==> src/rtl/crg_pkg.sv <==
// Shared clock/reset-generation definitions: reset sequencer state encoding
// and the default sequencing parameters used by the CRG blocks.
package crg_pkg;

  // Reset sequencer FSM states.
  typedef enum logic [1:0] {
    IDLE    = 2'd0,
    RELEASE = 2'd1,
    RUN     = 2'd2,
    HOLD    = 2'd3
  } rst_seq_state_t;

  // Default sequencing parameters.
  localparam int RST_SEQ_NUM_STAGES_DEF  = 4;
  localparam int RST_SEQ_STAGE_GAP_DEF   = 16;
  localparam int RST_SEQ_SW_RST_HOLD_DEF = 8;

  // Larger of two integers, used to size the shared gap/hold counter.
  function automatic int max_int(input int a, input int b);
    return (a > b) ? a : b;
  endfunction

endpackage

==> src/rtl/rst_seq.sv <==
// Reset sequencer: once the upstream power-on delay reports ready, releases
// NUM_STAGES active-low reset domains in order, STAGE_GAP cycles apart.
// A software request pulls every domain back into reset for SW_RST_HOLD
// cycles and then re-runs the release sequence; losing ready aborts to IDLE.
//
// Handshake: none in the valid/ready sense. ready_i is a level (1 = power-on
// delay elapsed, must stay 1 for the sequence to progress); sw_rst_req_i is a
// single-cycle pulse sampled on the rising edge. All outputs come straight
// from flops.
import crg_pkg::*;

module rst_seq #(
  parameter int NUM_STAGES  = RST_SEQ_NUM_STAGES_DEF,
  parameter int STAGE_GAP   = RST_SEQ_STAGE_GAP_DEF,
  parameter int SW_RST_HOLD = RST_SEQ_SW_RST_HOLD_DEF
) (
  input  logic                  clk,
  input  logic                  arst_n,
  input  logic                  ready_i,
  input  logic                  sw_rst_req_i,
  output logic [NUM_STAGES-1:0] rst_n_o,
  output logic                  busy_o,
  output logic                  done_o,
  output rst_seq_state_t        dbg_state
);

  // Counter only ever reaches max(gap, hold) - 1 before clearing; the +1
  // keeps the width safe for the degenerate value 1.
  localparam int CNT_MAX = max_int(STAGE_GAP, SW_RST_HOLD);
  localparam int CNT_W   = $clog2(CNT_MAX + 1);
  localparam int IDX_W   = $clog2(NUM_STAGES + 1);

  localparam logic [CNT_W-1:0] GAP_LAST  = CNT_W'(STAGE_GAP - 1);
  localparam logic [CNT_W-1:0] HOLD_LAST = CNT_W'(SW_RST_HOLD - 1);
  localparam logic [IDX_W-1:0] IDX_LAST  = IDX_W'(NUM_STAGES - 1);

  rst_seq_state_t        state_q, state_d;
  logic [CNT_W-1:0]      cnt_q, cnt_d;
  logic [IDX_W-1:0]      idx_q, idx_d;
  logic [NUM_STAGES-1:0] stage_q, stage_d;
  logic                  busy_q, busy_d;
  logic                  done_q, done_d;

  // State, counters and every output are registered; async reset clears all.
  always_ff @(posedge clk or negedge arst_n) begin
    if (!arst_n) begin
      state_q <= IDLE;
      cnt_q   <= '0;
      idx_q   <= '0;
      stage_q <= '0;
      busy_q  <= 1'b0;
      done_q  <= 1'b0;
    end else begin
      state_q <= state_d;
      cnt_q   <= cnt_d;
      idx_q   <= idx_d;
      stage_q <= stage_d;
      busy_q  <= busy_d;
      done_q  <= done_d;
    end
  end

  // Next-state logic. Priority in the active states: ready loss first, then
  // a software request, then the gap/hold timing. Every state entry clears
  // the shared counter and the stage index.
  always_comb begin
    state_d = state_q;
    cnt_d   = cnt_q;
    idx_d   = idx_q;
    stage_d = stage_q;
    done_d  = done_q;

    case (state_q)
      IDLE: begin
        stage_d = '0;
        done_d  = 1'b0;
        cnt_d   = '0;
        idx_d   = '0;
        // The edge sampling ready is release-cycle 0.
        if (ready_i) begin
          state_d = RELEASE;
        end
      end

      RELEASE: begin
        if (!ready_i) begin
          state_d = IDLE;
          stage_d = '0;
          done_d  = 1'b0;
          cnt_d   = '0;
          idx_d   = '0;
        end else if (sw_rst_req_i) begin
          state_d = HOLD;
          stage_d = '0;
          done_d  = 1'b0;
          cnt_d   = '0;
          idx_d   = '0;
        end else if (cnt_q == GAP_LAST) begin
          // Release the stage the index points at; index stays <= NUM_STAGES.
          for (int i = 0; i < NUM_STAGES; i++) begin
            if (IDX_W'(i) == idx_q) begin
              stage_d[i] = 1'b1;
            end
          end
          cnt_d = '0;
          if (idx_q == IDX_LAST) begin
            state_d = RUN;
            done_d  = 1'b1;
            idx_d   = '0;
          end else begin
            idx_d = idx_q + IDX_W'(1);
          end
        end else begin
          cnt_d = cnt_q + CNT_W'(1);
        end
      end

      RUN: begin
        if (!ready_i) begin
          state_d = IDLE;
          stage_d = '0;
          done_d  = 1'b0;
          cnt_d   = '0;
          idx_d   = '0;
        end else if (sw_rst_req_i) begin
          state_d = HOLD;
          stage_d = '0;
          done_d  = 1'b0;
          cnt_d   = '0;
          idx_d   = '0;
        end
      end

      HOLD: begin
        stage_d = '0;
        done_d  = 1'b0;
        if (!ready_i) begin
          state_d = IDLE;
          cnt_d   = '0;
          idx_d   = '0;
        end else if (sw_rst_req_i) begin
          // A repeated request restarts the hold window from this edge.
          cnt_d = '0;
        end else if (cnt_q == HOLD_LAST) begin
          // ready is known to be 1 here, so this edge is release-cycle 0.
          state_d = RELEASE;
          cnt_d   = '0;
          idx_d   = '0;
        end else begin
          cnt_d = cnt_q + CNT_W'(1);
        end
      end

      default: begin
        state_d = IDLE;
        stage_d = '0;
        done_d  = 1'b0;
        cnt_d   = '0;
        idx_d   = '0;
      end
    endcase
  end

  // busy is registered from the next state so it is valid right after the edge.
  always_comb begin
    busy_d = (state_d == RELEASE) || (state_d == HOLD);
  end

  assign rst_n_o   = stage_q;
  assign busy_o    = busy_q;
  assign done_o    = done_q;
  assign dbg_state = state_q;

endmodule

==> config.mk <==
export PLATFORM = asap7
export DESIGN_NAME = rst_seq
export DESIGN_NICKNAME = d
export VERILOG_FILES = /design/src/rtl/crg_pkg.sv /design/src/rtl/rst_seq.sv
export SDC_FILE = /design/constraint.sdc
export NUM_CORES = 1
export LEC_CHECK = 0
export BUFFER_PORTS_ARGS = -buffer_cell BUFx2_ASAP7_75t_R
export CORE_ASPECT_RATIO = 1.75
export CORE_UTILIZATION = 41
export CORNER = BC
export CTS_BUF_LIST = BUFx8_ASAP7_75t_R BUFx16f_ASAP7_75t_R
export DETAILED_ROUTE_END_ITERATION = 7
export MAX_ROUTING_LAYER = M5
export PLACE_DENSITY = 0.61
export SLEW_MARGIN = 10
export SYNTH_ARGS = -nofsm -noshare
export SYNTH_HDL_FRONTEND = slang
export SYNTH_SLANG_ARGS = --single-unit
export TNS_END_PERCENT = 30
==> constraint.sdc <==
# times in ps, capacitances in fF
create_clock -name clk -period 240 [get_ports clk]
set_clock_uncertainty 5 [all_clocks]
set_input_delay 12 -clock clk [delete_from_list [all_inputs] [get_ports clk]]
set_output_delay 12 -clock clk [all_outputs]
set_load 2 [all_outputs]
==> results.py, run 1 <==
metrics = {
    "logic_synthesis": {
        "ys_types": 29,
        "ys_seq_elements": 14,
        "yosysWarningCount": 1,
        "syn_area_sq_um": 12.19,
        "synth.avg_cell_area_sq_um": 0.1370,
        "syn_inst": 89,
        "ys_seq_area_frac": 0.4354,
    },
    "worst_setup_path": {
        "slowest_delay_ps": 56,
        "critPathMaxFanout": 6,
        "worst_r2r_endpoint": "dbg_state[0]",
        "crit_family": "simple AND/OR/NAND/NOR gates",
        "critPathBufInv": 1,
        "crit_path_end_kind": "flop",
        "critical_path_required_ps": 264,
        "critPathMostFrequentCell": "OA21x2",
        "worstSetupStartpointType": "flop",
        "crit_type": "flop to flop",
        "r2r-start": "cnt_q[0]",
        "path_depth": 5,
        "arrival_ps": 227,
        "cp_cell_sequence": "OR4x2 -> OR5x1 -> OA21x2 -> OA21x2 -> BUFx2",
        "ff2ff_path_depth": 5,
        "r2r_slack_ps": 38,
        "critPathSlowestCell": "DFFASRHQNx1",
    },
    "sta": {
        "tns_ps": 0,
        "clock.fmax_mhz": 4946,
        "finalHoldViolations": 0,
        "setup_slack_ps": 37.82,
        "min_period_over_period": 0.8424,
        "setup_viol": 0,
        "period_needed_ps": 202.2,
        "relSlewSlack": 0.8499,
        "slew_violations": 0,
        "hold-worst-slack_ps": 1.585,
        "rsz0062_at_grt": "false",
        "worst_pin_slew_ps": 48.05,
    },
    "drt": {
        "post_drt_via_cell_ratio": 5.414,
        "post_drt_wl_per_cell_microns": 1.379,
        "drc_errors": 0,
        "vias": 915,
        "m4_length_microns": 12,
        "drtAntennaViolNets": 0,
        "first_pass_iters": 2,
        "drtIter0Drc": 4,
        "wl_m2_microns": 77,
        "wl_m3_microns": 136,
        "wl_microns": 233,
    },
    "grt": {
        "first_global_vias": 777,
        "overflow": 0,
        "grt_pass1_wl_microns": 375,
        "track_usage": 0.06952,
        "grt_max_degree": 15,
    },
    "placed_design": {
        "place_hpwl_microns": 182.9,
        "dp_cells": 161,
        "place.gp.congestion": 0.5130,
        "port_buffers": 11,
        "dpl_worst_slack_ps": 46.97,
        "post_dp_cell_area_sq_um": 14.74,
    },
    "cts": {
        "clk_pin_slew_ps": 9,
        "cts_tree": "done",
        "clock_latency_ps": 32,
        "cts_inserted_buffers": 3,
        "clk_path_buf_depth": 2,
        "post_cts_resized": 0,
        "clock_sinks": 14,
        "htreeDepth": 1,
        "cts-root-buf": "BUFx8",
    },
    "power": {
        "power_density_mw_per_mm2": 11010,
        "p_leak_nw": 7.158,
        "max-vdd-ir-drop_mv": 3.093,
    },
    "layout": {
        "diodes": 0,
        "drive_gt1_frac": 0.3590,
        "n_fill_cell": 163,
        "ff_latch_area_sq_um": 5.307,
        "final_area_sq_um": 15.63,
        "final_common_cell": "BUFx2",
        "final_cell_mix": "BUFx2, DFFASRHQNx1, TIEHIx1",
        "fin_cells": 169,
        "nets": 123,
        "syn_to_final_growth_pct": 28.23,
        "multi_input_area_sq_um": 5.730,
    },
    "floorplan": {
        "die-area_sq_um": 56.39,
        "initial_core_util": 0.4287,
        "num_rows": 26,
        "io_pins": 12,
        "die_h_microns": 9.212,
        "core_area_sq_um": 28.43,
        "die_w_microns": 6.121,
    },
    "outcome": {
        "status": "finished, final reports clean",
    },
    "flow_run": {
        "maxCapViolations": 0,
    },
    "min_path": {
        "min_path_type": "input port to asynchronous set/reset pin",
    },
}
## metrics by stage
step	utilization	power, mW
after global routing	0.5497	0.1770
after floorplan	-	0.08063
after detailed placement	0.5185	0.08607
after CTS	0.5497	0.1732
final	0.5497	0.1720
after global placement	0.5185	0.08607
## Yosys cell counts
master        n  share of area
AND2x2        1         0.0072
AND3x1        9          0.065
AND4x1        3          0.025
AND4x2        1         0.0096
AO211x2       1          0.019
AO21x1        4          0.029
AO22x1        1          0.011
AOI211x1      1          0.014
AOI21x1       1         0.0096
AOI22x1       1          0.012
BUFx2         3          0.018
BUFx3         1         0.0072
BUFx4f        1         0.0096
DFFASRHQNx1  14           0.44
INVx1        13          0.047
INVx2         2         0.0096
NAND2x1       3          0.022
NOR2x1        2          0.014
OA211x2       2          0.019
OA21x2       11          0.092
OAI21x1       3          0.029
OAI22x1       1          0.012
OR3x1         2          0.014
OR3x2         1         0.0084
OR4x1         2          0.017
OR4x2         2          0.019
OR5x1         1         0.0096
TIEHIx1       1         0.0036
XOR2x2        1          0.013
## worst max path at each step
stage,to,slack (ps),startpoint
5_1_grt,dbg_state[0],34,cnt_q[0]
3_3_place_gp,rst_n_o[1],48,cnt_q[0]
6_report,dbg_state[0],38,cnt_q[0]
2_1_floorplan,rst_n_o[1],55,cnt_q[0]
4_1_cts,dbg_state[0],38,cnt_q[0]
3_5_place_dp,rst_n_o[1],47,cnt_q[0]
## flip-flops by register name, indices dropped and copies added (netlist names)
| register | cells |
|---|---|
| rst_n_o | 4 |
| idx_q | 3 |
| dbg_state | 2 |
| cnt_q | 5 |
## where the power goes
part           total (mW)  internal [mW]  switching (mW)
Combinational      0.0303         0.0125          0.0177
Sequential         0.0568         0.0539         0.00287
Clock              0.0849         0.0566          0.0284
Total               0.172          0.123          0.0490
## tightest hold or removal path, stage by stage
cell   delay [ps]
BUFx2          10
BUFx2          11
BUFx2          27
## layout make-up
class	instances	share of cell area
Inverter	15	0.04384
Tap cell	52	0.09701
Timing Repair Buffer	17	0.08022
Tie cell	14	0.03918
Multi-Input combinational cell	54	0.3666
Clock buffer	3	0.03358
Sequential cell	14	0.3396
## layer usage
metal  vias to the layer above  part of all wire  track usage
M7                           -                 0            -
M6                           0                 0            -
M5                           0             0.026      0.01678
M4                           9             0.052      0.01259
M3                          46              0.58       0.1205
M2                         508              0.33       0.1058
M1                         352                 -            -
## repair_timing
action                    CTS  global route
hold buffers                5             0
hold endpoints to repair   17             0
setup buffers               0             0
## logic make-up after synthesis
family                 count (synthesis)  share of synthesized area
flip-flops                            14                     0.4354
buffers and inverters                 20                    0.09091
AND/OR/NAND/NOR                       27                     0.2105
AO/OA/AOI/OAI                         26                     0.2464
other                                  1                   0.003589
XOR/XNOR                               1                    0.01316
Note: power is estimated with default switching activity, not from simulation.
==> run 2, diff against run 1 <==
clock period = 190 ps   (was 240 ps; I/O delays follow)
==> run 2 against run 1 <==
The flow now finishes with violations (negative hold slack). Non-clock buffer count increased by 5. Power increased by 28%. Wire length increased by 3.9%. Critical endpoint is now rst_n_o[2]. Count of clock-buffer cells in the layout unchanged. Global-route usage increased by 0.44 points. Die area unchanged. Cell count increased by 3.0%. Largest cell class unchanged. Largest power group unchanged.
==> results.py, run 2 (synthesis results as in run 1) <==
metrics = {
    "drt": {
        "wl_m2_microns": 78,
        "wl_m3_microns": 141,
        "post_drt_wl_per_cell_microns": 1.391,
        "drc_errors": 0,
        "m4_length_microns": 13,
        "post_drt_via_cell_ratio": 5.092,
        "drtAntennaViolNets": 0,
        "vias": 886,
        "first_pass_iters": 2,
        "drtIter0Drc": 6,
        "wl_microns": 242,
    },
    "layout": {
        "diodes": 0,
        "final_cell_mix": "BUFx2, DFFASRHQNx1, TIEHIx1",
        "drive_gt1_frac": 0.3852,
        "largest_register_ff_count": 5,
        "syn_to_final_growth_pct": 31.94,
        "regMostFlops": "cnt_q",
        "final_common_cell": "BUFx2",
        "nets": 128,
        "fin_util": 0.5656,
    },
    "sta": {
        "setup_viol": 0,
        "hold-worst-slack_ps": -0.2657,
        "slew_violations": 0,
        "relSlewSlack": 0.8552,
        "clock.fmax_mhz": 5460,
        "worst_pin_slew_ps": 46.34,
        "period_needed_ps": 183.2,
        "finalHoldViolations": 1,
        "min_period_over_period": 0.9640,
        "rsz0062_at_grt": "false",
        "tns_ps": 0,
    },
    "power": {
        "seq_power_share": 0.324,
        "combinationalPowerShare": 0.187,
        "max-vdd-ir-drop_mv": 3.963,
        "p_int_mw": 0.1571,
        "clockPowerShare": 0.489,
        "p_leak_nw": 7.871,
        "switchingPower_mw": 0.06280,
        "power_density_mw_per_mm2": 13680,
        "swShare": 0.2855,
    },
    "floorplan": {
        "die_h_microns": 9.212,
        "num_rows": 26,
        "io_pins": 12,
        "die_w_microns": 6.121,
        "die-area_sq_um": 56.39,
        "core_area_sq_um": 28.43,
        "initial_core_util": 0.4287,
    },
    "min_path": {
        "min_path_type": "input port to asynchronous set/reset pin",
    },
    "cts": {
        "cts_inserted_buffers": 3,
        "cts_tree": "done",
        "post_cts_resized": 0,
        "clk_path_buf_depth": 2,
        "cts-root-buf": "BUFx8",
        "clk_pin_slew_ps": 9,
        "clock_latency_ps": 33,
        "clock_sinks": 14,
        "htreeDepth": 1,
    },
    "worst_setup_path": {
        "arrival_ps": 197,
        "crit_type": "flop to flop",
        "ff2ff_path_depth": 5,
        "crit_path_end_kind": "flop",
        "critical_path_required_ps": 204,
        "critPathMaxFanout": 6,
        "worstSetupStartpointType": "flop",
    },
    "grt": {
        "track_usage": 0.07392,
        "overflow": 0,
        "first_global_vias": 895,
        "grt_max_degree": 15,
        "grt_pass1_wl_microns": 405,
    },
    "placed_design": {
        "place.gp.congestion": 0.5759,
        "port_buffers": 11,
        "place_hpwl_microns": 186.6,
    },
    "flow_run": {
        "maxCapViolations": 0,
    },
    "outcome": {
        "violations": "negative hold slack",
        "status": "complete, but fails checks",
    },
}
[run 2: power by group through the flow]
stage                     combinational (mW)  clock, mW  sequential (mW)
after CTS                             0.0404      0.109           0.0714
after global routing                  0.0431      0.111           0.0714
after floorplan                       0.0305          0           0.0714
final                                 0.0411      0.108           0.0713
after global placement                0.0382          0           0.0726
after detailed placement              0.0384          0           0.0727
[run 2: path summary, 6_finish.rpt]
kind                              start           end  slack, ps
min in group clk           sw_rst_req_i  dbg_state[0]          2
setup reg to reg               cnt_q[0]    rst_n_o[2]          7
setup / recovery               cnt_q[0]    rst_n_o[2]          7
hold reg to reg              rst_n_o[3]    rst_n_o[3]         44
max in group asynchronous        arst_n      cnt_q[4]        170
hold / removal                   arst_n  dbg_state[0]       -0.3
[run 2: repair_timing]
action,CTS,global route
hold endpoints to repair,18,0
hold buffers,4,0
setup buffers,0,1
endpoints found under the setup margin,0,2
[run 2: final cells by class]
class	instances	area, sq um
fillers	165	12.35
multi-input cells	54	5.730
flip-flops and latches	14	5.307
repair buffers	22	1.706
well taps	52	1.516
inverters	15	0.6853
tie cells	14	0.6124
clock buffers	3	0.5249
[run 2: routing by layer]
layer | track usage | part of all wire | up-vias
M7 | - | 0 | -
M6 | - | 0 | 0
M5 | 0.02407 | 0.029 | 0
M4 | 0.01416 | 0.054 | 7
M3 | 0.1264 | 0.58 | 29
M2 | 0.1078 | 0.32 | 488
M1 | - | - | 362
[run 2: critical path: stages, from the launching register on]
cell	delay (ps)
DFFASRHQNx1	49
OR4x2	43
NOR2x1	14
OA21x2	20
AND4x1	22
OA21x2	15
[run 2: per-stage QoR]
step	total power, mW	instance area [sq um]	worst slack, ps	std cells
4_1_cts	0.2211	15.99	2.971	173
3_5_place_dp	0.1111	15.18	4.369	166
6_report	0.2199	16.08	6.841	174
2_1_floorplan	0.1018	12.76	5.218	102
5_1_grt	0.2257	16.08	2.988	174
3_3_place_gp	0.1108	15.18	5.336	166
